--- src/rtl/dau_instr_queue.sv ---
`default_nettype none
// ============================================================================
// Module   : dau_instr_queue
// Purpose  : In-order instruction buffer between the DAU micro-sequencers
//            (add/sub/mul/div) and the BCD unit executor. Sequencers push
//            16-bit BCDU instructions; the head is presented to the BCDU
//            with a valid/ready handshake.
// Ports    : i_clk, i_rst            clock (rising), async active-high reset
//            i_instr_valid, i_instr  sequencer push
//            o_instr_accept          a push in the next cycle is guaranteed
//                                    a slot (one slot of lookahead)
//            o_instr_valid, o_instr  head entry to the BCDU
//            i_bcdu_ready            BCDU consumes the head this cycle
//            o_level, o_empty        fill level / level==0
//            o_overflow              sticky, set when a push is dropped
// Options  : DAU_INSTR_QUEUE_BYPASS_EN - when defined, a push into an empty
//            queue is presented to the BCDU in the same cycle and is not
//            stored if the BCDU takes it immediately.
// Revision : 1.0 - initial release
// ============================================================================
module dau_instr_queue #(
    parameter int DEPTH   = 4,
    parameter int LEVEL_W = $clog2(DEPTH) + 1
) (
    input  logic               i_clk,
    input  logic               i_rst,
    input  logic               i_instr_valid,
    input  logic [15:0]        i_instr,
    output logic               o_instr_accept,
    output logic               o_instr_valid,
    output logic [15:0]        o_instr,
    input  logic               i_bcdu_ready,
    output logic [LEVEL_W-1:0] o_level,
    output logic               o_empty,
    output logic               o_overflow
);

    localparam int                 PTR_W   = $clog2(DEPTH);
    localparam logic [LEVEL_W-1:0] C_DEPTH = LEVEL_W'(DEPTH);

    logic [15:0]        mem_q [DEPTH];
    logic [PTR_W-1:0]   wr_ptr_q, wr_ptr_d;
    logic [PTR_W-1:0]   rd_ptr_q, rd_ptr_d;
    logic [LEVEL_W-1:0] count_q,  count_d;
    logic               overflow_q, overflow_d;

    logic w_stored;    // head comes from the array
    logic w_bypass;    // head comes straight from the sequencer
    logic w_pop_mem;   // stored head consumed this cycle
    logic w_full;
    logic w_write;

    always_comb begin
        w_stored = (count_q != '0);
`ifdef DAU_INSTR_QUEUE_BYPASS_EN
        w_bypass = (count_q == '0) & i_instr_valid;
`else
        w_bypass = 1'b0;
`endif
        w_full    = (count_q == C_DEPTH);
        w_pop_mem = w_stored & i_bcdu_ready;
        // A full queue still accepts a push when the head leaves in the same
        // cycle; a bypassed instruction taken immediately is never stored.
        w_write   = i_instr_valid & (~w_full | w_pop_mem)
                  & ~(w_bypass & i_bcdu_ready);

        count_d    = count_q + LEVEL_W'(w_write) - LEVEL_W'(w_pop_mem);
        wr_ptr_d   = w_write   ? wr_ptr_q + PTR_W'(1) : wr_ptr_q;
        rd_ptr_d   = w_pop_mem ? rd_ptr_q + PTR_W'(1) : rd_ptr_q;
        overflow_d = overflow_q | (i_instr_valid & w_full & ~w_pop_mem);
    end

    always_ff @(posedge i_clk or posedge i_rst) begin
        if (i_rst) begin
            count_q    <= '0;
            wr_ptr_q   <= '0;
            rd_ptr_q   <= '0;
            overflow_q <= 1'b0;
        end else begin
            count_q    <= count_d;
            wr_ptr_q   <= wr_ptr_d;
            rd_ptr_q   <= rd_ptr_d;
            overflow_q <= overflow_d;
        end
    end

    // Storage array is not reset; its contents only matter while count != 0.
    always_ff @(posedge i_clk) begin
        if (w_write) begin
            mem_q[wr_ptr_q] <= i_instr;
        end
    end

    // Accept looks only at the current count and the push in flight, never at
    // i_bcdu_ready, so there is no combinational path through the BCDU.
    assign o_instr_accept = (count_q + LEVEL_W'(i_instr_valid)) < C_DEPTH;
    assign o_instr_valid  = w_stored | w_bypass;
    assign o_instr        = w_bypass ? i_instr : mem_q[rd_ptr_q];
    assign o_level        = count_q;
    assign o_empty        = (count_q == '0);
    assign o_overflow     = overflow_q;

endmodule
`default_nettype wire

--- config.mk ---
export PLATFORM = asap7
export DESIGN_NAME = dau_instr_queue
export DESIGN_NICKNAME = d
export VERILOG_FILES = /design/src/rtl/dau_instr_queue.sv
export SDC_FILE = /design/constraint.sdc
export NUM_CORES = 1
export LEC_CHECK = 0
export BUFFER_PORTS_ARGS = -buffer_cell BUFx2_ASAP7_75t_R
export CORE_ASPECT_RATIO = 1.5
export CORE_UTILIZATION = 55
export CORNER = WC
export CTS_BUF_LIST = BUFx4_ASAP7_75t_R BUFx8_ASAP7_75t_R
export DETAILED_ROUTE_END_ITERATION = 10
export PLACE_DENSITY_LB_ADDON = 0.2
export SLEW_MARGIN = 20
export SYNTH_ARGS = -nofsm -noshare
export SYNTH_HDL_FRONTEND = slang
export SYNTH_SLANG_ARGS = --single-unit
--- constraint.sdc ---
# times in ps, capacitances in fF
create_clock -name i_clk -period 900 [get_ports i_clk]
set_input_delay 45 -clock i_clk [delete_from_list [all_inputs] [get_ports i_clk]]
set_output_delay 45 -clock i_clk [all_outputs]
set_load 2 [all_outputs]
---- Word-level counts from Yosys, hierarchy flattened ----
Memories as Yosys holds them, arrays and structs flattened.
Cells that the tools add are included.
word-level totals
  register bits ........................... 8
  memory bits (writable) .................. 64
  bits of input ports ..................... 20
  memories kept ........................... 1
cells by class
  add/subtract/negate cells ............... 5
  magnitude comparators ................... 1
  equal/unequal tests ..................... 1
  mux-type cells .......................... 2
  bitwise operators ....................... 8
  reduce and logical (&&, ||, !) cells .... 2
memories
  name   depth  bits a word  rd ports  clocked after memory_dff  write ports  RTL line  source
  mem_q  4      16           1         0                         1            41        logic [15:0] mem_q [DEPTH];
operators by type and width
  cell                                                            number
  3-bit by 1-bit adder with 3-bit output                          2
  2-bit by 1-bit adder with 2-bit output (second input constant)  2
  1-bit AND                                                       4
  3-bit equality test (second input constant)                     1
  3-bit zero test                                                 1
  3-bit < comparator (second input constant)                      1
  3-bit nonzero test                                              1
  3-bit by 1-bit subtractor with 3-bit output                     1
  1-bit 2-to-1 mux                                                2
  1-bit inverter                                                  2
  1-bit OR                                                        2

---- Depth between registers and ports, before layout ----
Gate-level depths: netlist of run 1.
  word-level depth ........................ 6
  mapped depth ............................ 7
  mapped depth without buffers ............ 6

---- Least setup slack after synthesis of run 1 ----
Ideal clock, no wire load.
  path type ............................... register to register
  from .................................... register count_q[1], in the netlist o_level[1]
  to ...................................... register count_q[2], in the netlist o_level[2]
  library setup time ...................... 34.5 ps
  data arrival time ....................... 392.8 ps
  required time ........................... 865.5 ps
  slack ................................... 472.6 ps
  stages on the path, launching flop included .. 8
  path buffers ............................ 1
  period minus slack after synthesis ...... 427.4 ps
  cell sequence ........................... DFFASRHQNx1 AND3x1 BUFx2 OR2x2 NOR2x1 FAx1 XNOR2x2 XNOR2x2
between the ends
  cells in the longest elaborated chain, start to end .. 6
  elaborated cells between the ends (all ways) .. 8
RTL lines
  element                                                    RTL line  source
  start, declared                                            44        logic [LEVEL_W-1:0] count_q, count_d;
  start signal, assigned                                     80        count_q <= count_d;
  3-bit nonzero test or 3-bit equality test (tied branches)  54, 60
  1-bit AND or 1-bit inverter (tied branches)                61, 64
  1-bit OR                                                   64        w_write = i_instr_valid & (~w_full | w_pop_mem)
  1-bit AND                                                  64
  3-bit by 1-bit adder with 3-bit output                     67        count_d = count_q + LEVEL_W'(w_write) - LEVEL_W'(w_pop_mem);
  3-bit by 1-bit subtractor with 3-bit output *              67
  named net count_d[2]                                       44
The timed path passes the listed nets; every way through them passes the cells marked *.
A chain may end at the register's enable or synchronous reset.

---- Worst setup path after layout of run 1 ----
  from .................................... register rd_ptr_q[1]
  to ...................................... output port o_instr[15]
between the ends
  cells in the longest elaborated chain, start to end .. 1
RTL lines
  element                 RTL line  source
  start, declared         43        logic [PTR_W-1:0] rd_ptr_q, rd_ptr_d;
  start signal, assigned  82        rd_ptr_q <= rd_ptr_d;
  memory 4 x 16 bit       n/a
  end, declared           31        output logic [15:0] o_instr,
Every way passes these cells.

==> impl_metrics.yaml, run 1 <==
status:
  status: "finished, final reports clean"
flow_run:
  cap_violations: 0
power_and_ir_drop:
  leakage_nw: 580.3
  p_per_area_nw_per_um2: 7500
  max-vdd-ir-drop_mv: 2.460
  finalPower_mw: 0.4238
placed_design:
  portBuffers: 42
  routabilityCongestion: 0.5000
  detailed_place_hpwl_um: 515.5
  post-place-cells: 492
  place_ws_ps: 464.7
min_path:
  hp-class: "in2reg"
  holdPathEnd: "mem_q[3][6]$_DFFE_PP_"
  hold_start: "i_instr[6]"
  whs_path_depth: 3
timing:
  timing.final.hold_violations: 0
  relSlewSlack_pct: 23.95
  max_freq_mhz: 1894
  rsz0062_at_grt: "no"
  setup_viol: 0
  period_needed_ps: 528.0
  layout_setup_ws_ps: 372.0
  skew_ps: 5.733
  slew_violations: 0
  period_share_pct: 58.67
  worstMarginPinSlew_ps: 243.4
  tns_ps: 0
yosys:
  synth_seq_cells: 72
  synth_area_leaders: "DFFHQNx1 (38%), NAND2x1 (15%), OA21x2 (14%), DFFASRHQNx1 (6.1%), AO21x1 (4.4%)"
  syn_avg_cell_area_um2: 0.1307
  synth_area_leader_cell: "DFFHQNx1"
  synth-seq-area-share_pct: 43.80
  synth_warnings: 1
  postSynth.asyncResetShare_pct: 11.11
  netlist_area_um2: 49.53
  synth_top_area_share_pct: 37.68
  synthCells: 379
  ys.flop_type: "DFFHQNx1"
  netlist-cell-type-count: 26
clock_network:
  postCtsResizedCells: 0
  insertion_delay_ps: 91
  cts_tree: "built"
  root_buffer: "BUFx4"
  cts_buffers: 9
  htree_num_levels: 3
  clk_pin_slew_ps: 36
  cts.sinks: 72
  clockBufferDepth: 2
floorplan:
  rows: 42
  ioPinCount: 43
  start_util_pct: 56.56
  fp.coreArea_um2: 87.57
  die_height_um: 13.62
  dieArea_um2: 132.8
  fp.dieW_um: 9.748
final_layout:
  area_growth_pct: 14.07
  regArea_um2: 21.70
  final_nets: 458
  drive_above_1_share_pct: 43.21
  nFillCells: 502
  instances_no_fill: 526
  fin_util_pct: 64.52
  antenna_cells: 0
  multiInputGateArea_um2: 24.09
critical_path:
  cp_data_required_time_ps: 855
  rr_worst_depth: 6
  arrival_ps: 483
  setup.worst_path.start_class: "flip-flop"
  reg2reg_from: "o_level[1]$_DFF_PP0_"
  worst-setup-path-type: "reg2out"
  cp-end-kind: "output port"
  cp_max_fo: 17
  r2r_setup_slack_ps: 474
  r2r_end: "o_level[2]$_DFF_PP0_"
detailed_routing:
  via_per_inst: 6.072
  remaining_drc_errors: 0
  drt_pass1_iterations: 3
  routed-via-count: 3194
  wire_per_inst_um: 1.534
  wirelength_um: 807
  drt_iter0_markers: 66
  drtAntennaViolNets: 0
grt:
  grt_max_degree: 37
  grt_overflow_total: 0
  grt_pass1_vias: 3155
  grt_first_pass_wirelength_mm: 1.379
  grt_use_total_pct: 8.117
## where the power goes
part	total, mW	leakage [nW]	internal (mW)	switching (mW)
sequential	0.168	225	0.141	0.0266
clock	0.0434	22.5	0.0176	0.0258
combinational	0.213	332	0.118	0.0946
total	0.424	580	0.276	0.147
## synthesized netlist by cell type, types with 3 or more instances
cell         instances
OR2x2                3
AND3x1              18
INVx1               40
XOR2x2               4
DFFASRHQNx1          8
NAND2x1             83
DFFHQNx1            64
OA211x2             17
AO21x1              25
AO21x2               9
BUFx2               21
OA21x2              66
XNOR2x2              5
## cell families after synthesis
logic type / after synthesis / synth area share [%]
DFF: 72 / 43.80
adders and majority gates: 1 / 0.4121
buffers and inverters: 65 / 7.507
xor gates and xnor gates: 9 / 2.914
AOI/OAI and AO/OA: 120 / 25.17
other: 1 / 0.08831
and+or+nand+nor: 111 / 20.11
## worst max path at each step
stage / from / endpoint / slack (ps) / cells past startpoint
after global placement: rd_ptr_q[1]$_DFFE_PP0P_ / o_instr[9] / 466 / 3
after CTS: rd_ptr_q[1]$_DFFE_PP0P_ / o_instr[9] / 363 / 3
after global routing: rd_ptr_q[1]$_DFFE_PP0P_ / o_instr[9] / 344 / 3
after detailed placement: rd_ptr_q[1]$_DFFE_PP0P_ / o_instr[9] / 465 / 3
final: rd_ptr_q[1]$_DFFE_PP0P_ / o_instr[15] / 372 / 3
after floorplan: o_level[1]$_DFF_PP0_ / o_level[2]$_DFF_PP0_ / 473 / 7
## registers in the layout, indices dropped and copies added, names as in the netlist
name and cells:
mem_q 64, o_level 3, o_overflow 1, rd_ptr_q 2, wr_ptr_q 2
## layout make-up
cell class	instances	share of cell area (%)
well taps	84	4.335
clock inverters	6	0.7484
inverters	41	3.200
flip-flops and latches	72	38.40
tie cells	8	0.6194
clock buffers	10	1.806
multi-input cells	241	42.63
repair buffers	64	8.258
## stage by stage
stage | area (µm²) | hold WS [ps]
3_5_place_dp | 53.74 | 78.02
3_3_place_gp | 53.74 | 77.02
5_1_grt | 56.50 | 13.12
2_1_floorplan | 49.83 | 43.02
6_report | 56.50 | 19.19
4_1_cts | 56.50 | 17.19
## layout by cell type, fill, tap and decap left out, types with 3 or more instances in the layout
master,count
NAND2x1,83
OA21x2,66
BUFx2,64
DFFHQNx1,64
INVx1,40
AO21x1,24
AND3x1,18
OA211x2,17
AO21x2,10
BUFx4,10
DFFASRHQNx1,8
TIEHIx1,8
XNOR2x2,5
INVx2,4
XOR2x2,4
OR2x2,3
## routing by layer
layer	wire length [µm]	share of wire (%)	up-vias	global-route usage [%]
M1	-	-	1341	-
M2	311	39	1686	16.68
M3	410	51	132	16.85
M4	50	6.2	35	2.345
M5	35	4.3	0	3.691
M6	0	0	0	0
M7	0	0	-	0
## what timing repair did
item                      CTS  global route
setup buffers               0             0
hold endpoints to repair   57             0
hold buffers               18             0
## critical path, cell delays in order (launching register included)
cell	delay, ps
DFFASRHQNx1	159
INVx1	133
AO21x1	63
BUFx2	35
(Power assumes the default switching activity.)
==> inputs of run 2 (changes only) <==
Settings changed: ABC_AREA from default to 1.
Clock period 900 ps to 498 ps, I/O delays scaled along.
==> run 2 against run 1 <==
Compared with the run above:
- non-clock buffer count is 15 higher
- largest power group unchanged
- global-route usage is 1.8 points higher
- largest cell class unchanged
- register-to-register slack got worse by 410 ps
- worst hold slack got worse by 16 ps
- first-iteration DRC count down 35%
- flip-flop and latch count is the same
- final cell count increased by 14%
- sequential share of layout area fell by 3.6 points
- clock skew is 0.19 ps higher
- die area up 7.9%
- synthesized cell count rose by 16%
==> impl_metrics.yaml, run 2 <==
floorplan:
  ioPinCount: 43
  rows: 44
  dieArea_um2: 143.3
  fp.dieW_um: 10.11
  die_height_um: 14.17
  fp.coreArea_um2: 95.59
  start_util_pct: 56.80
detailed_routing:
  via_per_inst: 6.492
  drt_pass1_iterations: 4
  wirelength_mm: 1.085
  drt_iter0_markers: 43
  wl_m4_um: 73
  remaining_drc_errors: 0
  wire_per_inst_um: 1.814
  m3_length_um: 580
  drtAntennaViolNets: 0
  wl_m2_um: 397
  routed-via-count: 3882
critical_path:
  cp_max_fo: 32
  arrival_ps: 441
  worst-setup-path-type: "reg2out"
  setup.worst_path.start_class: "flip-flop"
  cp-end-kind: "output port"
  cp_data_required_time_ps: 473
timing:
  skew_ps: 5.924
  timing.final.hold_violations: 0
  period_share_pct: 93.46
  max_freq_mhz: 2148
  layout_setup_ws_ps: 32.55
  rsz0062_at_grt: "no"
  tns_ps: 0
  setup_viol: 0
  worstMarginPinSlew_ps: 202.8
  slew_violations: 0
  relSlewSlack_pct: 36.63
  hold_ws_ps: 2.732
  period_needed_ps: 465.4
yosys:
  synthCells: 438
  synth_seq_cells: 72
  netlist_area_um2: 54.30
  synth-seq-area-share_pct: 39.96
  postSynth.asyncResetShare_pct: 11.11
  synth_commonest_cells: "AO21x1 (98), OAI21x1 (67), DFFHQNx1 (64), INVx1 (61), NAND2x1 (53)"
  synth_warnings: 1
  synth_top_area_share_pct: 34.37
  synth_most_common_cell: "AO21x1"
  syn_avg_cell_area_um2: 0.1240
  synth_area_leader_cell: "DFFHQNx1"
  ys.flop_type: "DFFHQNx1"
  netlist-cell-type-count: 23
  synth_area_leaders: "DFFHQNx1 (34%), AO21x1 (16%), OAI21x1 (14%), NAND2x1 (8.5%), DFFASRHQNx1 (5.6%)"
status:
  status: "finished, final reports clean"
final_layout:
  largest_reg_flops: 64
  largest-register: "mem_q"
  drive_above_1_share_pct: 21.37
  antenna_cells: 0
  regArea_um2: 21.70
  multiInputGateArea_um2: 27.29
  area_growth_pct: 14.93
  layout_common_cells: "AO21x1 (98), BUFx2 (73), OAI21x1 (67)"
  final_common_cell: "AO21x1"
  final_nets: 527
  nFillCells: 600
clock_network:
  clk_pin_slew_ps: 33
  root_buffer: "BUFx4"
  htree_num_levels: 3
  cts.sinks: 72
  clockBufferDepth: 2
  insertion_delay_ps: 91
  cts_tree: "built"
  cts_buffers: 9
power_and_ir_drop:
  switching_share_pct: 39.74
  leakage_nw: 615.7
  p_clk_share_pct: 10.1
  max-vdd-ir-drop_mv: 3.226
  p_per_area_nw_per_um2: 13580
  seqPwrFrac_pct: 35.7
  p_int_mw: 0.5100
  share_comb_of_total_power_pct: 54.2
  p_sw_mw: 0.3368
grt:
  grt_overflow_total: 0
  grtUsagem4_pct: 2.173
  grt_pass1_vias: 3906
  use_m3_pct: 21.63
  top_usage_layer: "M3"
  grt_max_degree: 34
  grt_first_pass_wirelength_mm: 1.785
  grt_use_m2_pct: 20.98
  grt_use_total_pct: 9.940
placed_design:
  place_ws_ps: 69.78
  routabilityCongestion: 0.5149
  portBuffers: 42
  detailed_place_hpwl_um: 702.2
flow_run:
  cap_violations: 0
min_path:
  hp-class: "in2reg"
run 2: worst paths after layout:
kind                                          from                 endpoint  slack (ps)  cells past startpoint
setup reg to reg              o_level[0]$_DFF_PP0_     o_level[2]$_DFF_PP0_          67                      6
setup / recovery           rd_ptr_q[1]$_DFFE_PP0P_              o_instr[15]          33                      5
max in group asynchronous                    i_rst     o_overflow$_DFF_PP0_         461                      4
hold reg to reg              mem_q[3][0]$_DFFE_PP_    mem_q[3][0]$_DFFE_PP_          92                      3
min in group asynchronous                    i_rst  wr_ptr_q[0]$_DFFE_PP0P_           3                      4
hold / removal                         i_instr[15]   mem_q[3][15]$_DFFE_PP_           3                      4
run 2: repair_timing:
action | in CTS | in global routing
hold endpoints to repair | 44 | 3
gates resized for setup | 0 | 0
setup buffers | 0 | 0
hold buffers | 21 | 2
run 2: power groups by stage:
stage	Combinational, mW	Sequential (mW)	Clock, mW
after floorplan	0.384	0.300	0
after global placement	0.446	0.307	0
after detailed placement	0.457	0.308	0
after CTS	0.461	0.302	0.0861
after global routing	0.484	0.307	0.0905
final	0.459	0.302	0.0860
run 2: final cells by class:
type,count,area share [%]
inverters,63,4.486
tie cells,8,0.5607
clock inverters,1,0.09346
flip-flops and latches,72,34.77
multi-input cells,273,43.74
well taps,88,4.112
clock buffers,14,2.407
repair buffers,79,9.836
run 2: layer usage:
layer,share of wire (%),vias to the layer above
M1,-,1552
M2,37,2106
M3,53,186
M4,6.7,38
M5,3.1,0
M6,0,0
M7,0,-
run 2: critical path, cell delays in order (launching register included):
cell	delay (ps)
DFFASRHQNx1	102
BUFx2	96
AO21x1	56
AO21x1	39
NAND2x1	21
BUFx2	33
run 2: kinds of logic (layout without fill, tap and decap cells):
family | Yosys count | in the layout | synth area share (%)
and+or+nand+nor | 99 | 99 | 17.43
adders and majority gates | 1 | 1 | 0.3759
other | 1 | 8 | 0.08056
buffers and inverters | 92 | 157 | 9.694
DFF | 72 | 72 | 39.96
xor gates and xnor gates | 7 | 7 | 2.068
AOI/OAI and AO/OA | 166 | 166 | 30.40
run 2: through the flow:
stage	cell area, µm²	cells	utilization [%]	power (mW)
6_report	62.40	598	65.28	0.8474
5_1_grt	62.40	598	65.28	0.8813
4_1_cts	62.26	596	65.13	0.8492
3_5_place_dp	59.17	560	61.90	0.7649
3_3_place_gp	58.76	558	61.47	0.7524
2_1_floorplan	54.60	445	-	0.6840
==> inputs of run 3 (changes only) <==
Settings changed: BUFFER_PORTS_ARGS -buffer_cell BUFx2_ASAP7_75t_R to -buffer_cell BUFx4_ASAP7_75t_R.
==> run 3 against run 2 <==
Compared with the run above:
- sequential power barely moved
- combinational power rose by 3%
- clock power barely moved
- power rose by 1.7%
- highest routed layer unchanged
- global-route usage fell by 0.11 points
- flip-flop and latch count did not move
==> impl_metrics.yaml, run 3 (same netlist as run 2, synthesis figures left out) <==
status:
  status: "finished, final reports clean"
grt:
  grt_pass1_vias: 3810
  grt_overflow_total: 0
  grt_first_pass_wirelength_mm: 1.753
  grt_use_total_pct: 9.825
  grt_max_degree: 34
timing:
  tns_ps: 0
  rsz0062_at_grt: "no"
  setup_viol: 0
  slew_violations: 0
  max_freq_mhz: 2094
  period_needed_ps: 477.6
  timing.final.hold_violations: 0
  worstMarginPinSlew_ps: 213.4
  relSlewSlack_pct: 33.32
  period_share_pct: 95.91
  skew_ps: 6.590
flow_run:
  cap_violations: 0
clock_network:
  clk_pin_slew_ps: 34
  post-cts-setup-buffer-count: 0
  cts_tree: "built"
  htree_num_levels: 3
  cts_buffers: 9
  insertion_delay_ps: 91
  cts.sinks: 72
  clockBufferDepth: 2
  root_buffer: "BUFx4"
critical_path:
  arrival_ps: 453
  cp-end-kind: "output port"
  cp_data_required_time_ps: 473
  r2r_setup_slack_ps: 57
  worst-setup-path-type: "reg2out"
  setup.worst_path.start_class: "flip-flop"
  cp_max_fo: 32
final_layout:
  final_nets: 521
  largest-register: "mem_q"
  layout_common_cells: "AO21x1 (98), OAI21x1 (67), DFFHQNx1 (64)"
  drive_above_1_share_pct: 20.59
  area_growth_pct: 16.00
  antenna_cells: 0
  multiInputGateArea_um2: 27.29
  largest_reg_flops: 64
  fin_util_pct: 65.89
  nFillCells: 569
  final_common_cell: "AO21x1"
  regArea_um2: 21.70
power_and_ir_drop:
  leakage_nw: 635.5
  max-vdd-ir-drop_mv: 3.121
  p_per_area_nw_per_um2: 13680
floorplan:
  die_height_um: 14.17
  ioPinCount: 43
  start_util_pct: 56.80
  rows: 44
  fp.coreArea_um2: 95.59
  fp.dieW_um: 10.11
  dieArea_um2: 143.3
detailed_routing:
  drt_pass1_iterations: 4
  remaining_drc_errors: 0
  wl_m4_um: 98
  m3_length_um: 565
  drt_iter0_markers: 65
  wl_m2_um: 356
  routed-via-count: 3894
  via_per_inst: 6.567
  wirelength_mm: 1.069
  wire_per_inst_um: 1.803
  drtAntennaViolNets: 0
min_path:
  hp-class: "in2reg"
placed_design:
  portBuffers: 42
  routabilityCongestion: 0.5139
  detailed_place_hpwl_um: 686
run 3: final cells by class:
| type | count | area share [%] |
|---|---|---|
| clock inverters | 4 | 0.3935 |
| multi-input cells | 273 | 43.33 |
| inverters | 63 | 4.444 |
| flip-flops and latches | 72 | 34.44 |
| well taps | 88 | 4.074 |
| repair buffers | 73 | 10.58 |
| tie cells | 8 | 0.5556 |
| clock buffers | 12 | 2.176 |
run 3: power breakdown:
group / leakage (nW) / internal [mW] / switching, mW / total, mW
clock network: 26.3 / 0.0406 / 0.0455 / 0.0861
registers: 213 / 0.260 / 0.0422 / 0.302
logic: 397 / 0.225 / 0.248 / 0.473
total: 636 / 0.525 / 0.336 / 0.862
run 3: repair_timing:
action,CTS,global route
hold buffers,20,0
gates resized for setup,0,0
hold endpoints to repair,42,0
run 3: layer usage:
metal	track usage, %	up-vias	part of all wire [%]
M7	0	-	0
M6	0	0	0
M5	4.566	0	4.5
M4	1.768	45	9.2
M3	21.24	227	53
M2	19.91	2082	33
M1	-	1540	-
run 3: worst paths after layout:
check                                         to                     from  depth (start not counted)
min                         o_overflow$_DFF_PP0_            i_instr_valid                          3
max                                   o_instr[1]  rd_ptr_q[1]$_DFFE_PP0P_                          5
max in group asynchronous   o_overflow$_DFF_PP0_                    i_rst                          4
max reg2reg                mem_q[2][8]$_DFFE_PP_     o_level[0]$_DFF_PP0_                          6
min in group asynchronous   o_level[2]$_DFF_PP0_                    i_rst                          4
min reg2reg                mem_q[3][0]$_DFFE_PP_    mem_q[3][0]$_DFFE_PP_                          3
run 3: critical path: stages (launching register included):
cell,delay (ps)
DFFASRHQNx1,103
BUFx2,94
AO21x1,56
AO21x1,39
NAND2x1,21
BUFx4,38
run 3: stage by stage:
| step | power, mW | std cells | worst slack (ps) | hold WS (ps) | cell area, µm² |
|---|---|---|---|---|---|
| 2_1_floorplan | 0.6840 | 445 | 96.35 | 22.92 | 54.60 |
| 3_3_place_gp | 0.7757 | 557 | 73.07 | 68.80 | 59.91 |
| 3_5_place_dp | 0.7809 | 557 | 68.16 | 70.86 | 59.91 |
| 4_1_cts | 0.8655 | 593 | 20.97 | 3.376 | 62.99 |
| 5_1_grt | 0.8954 | 593 | 1.960 | 0.7856 | 62.99 |
| 6_report | 0.8618 | 593 | 20.36 | 4.838 | 62.99 |
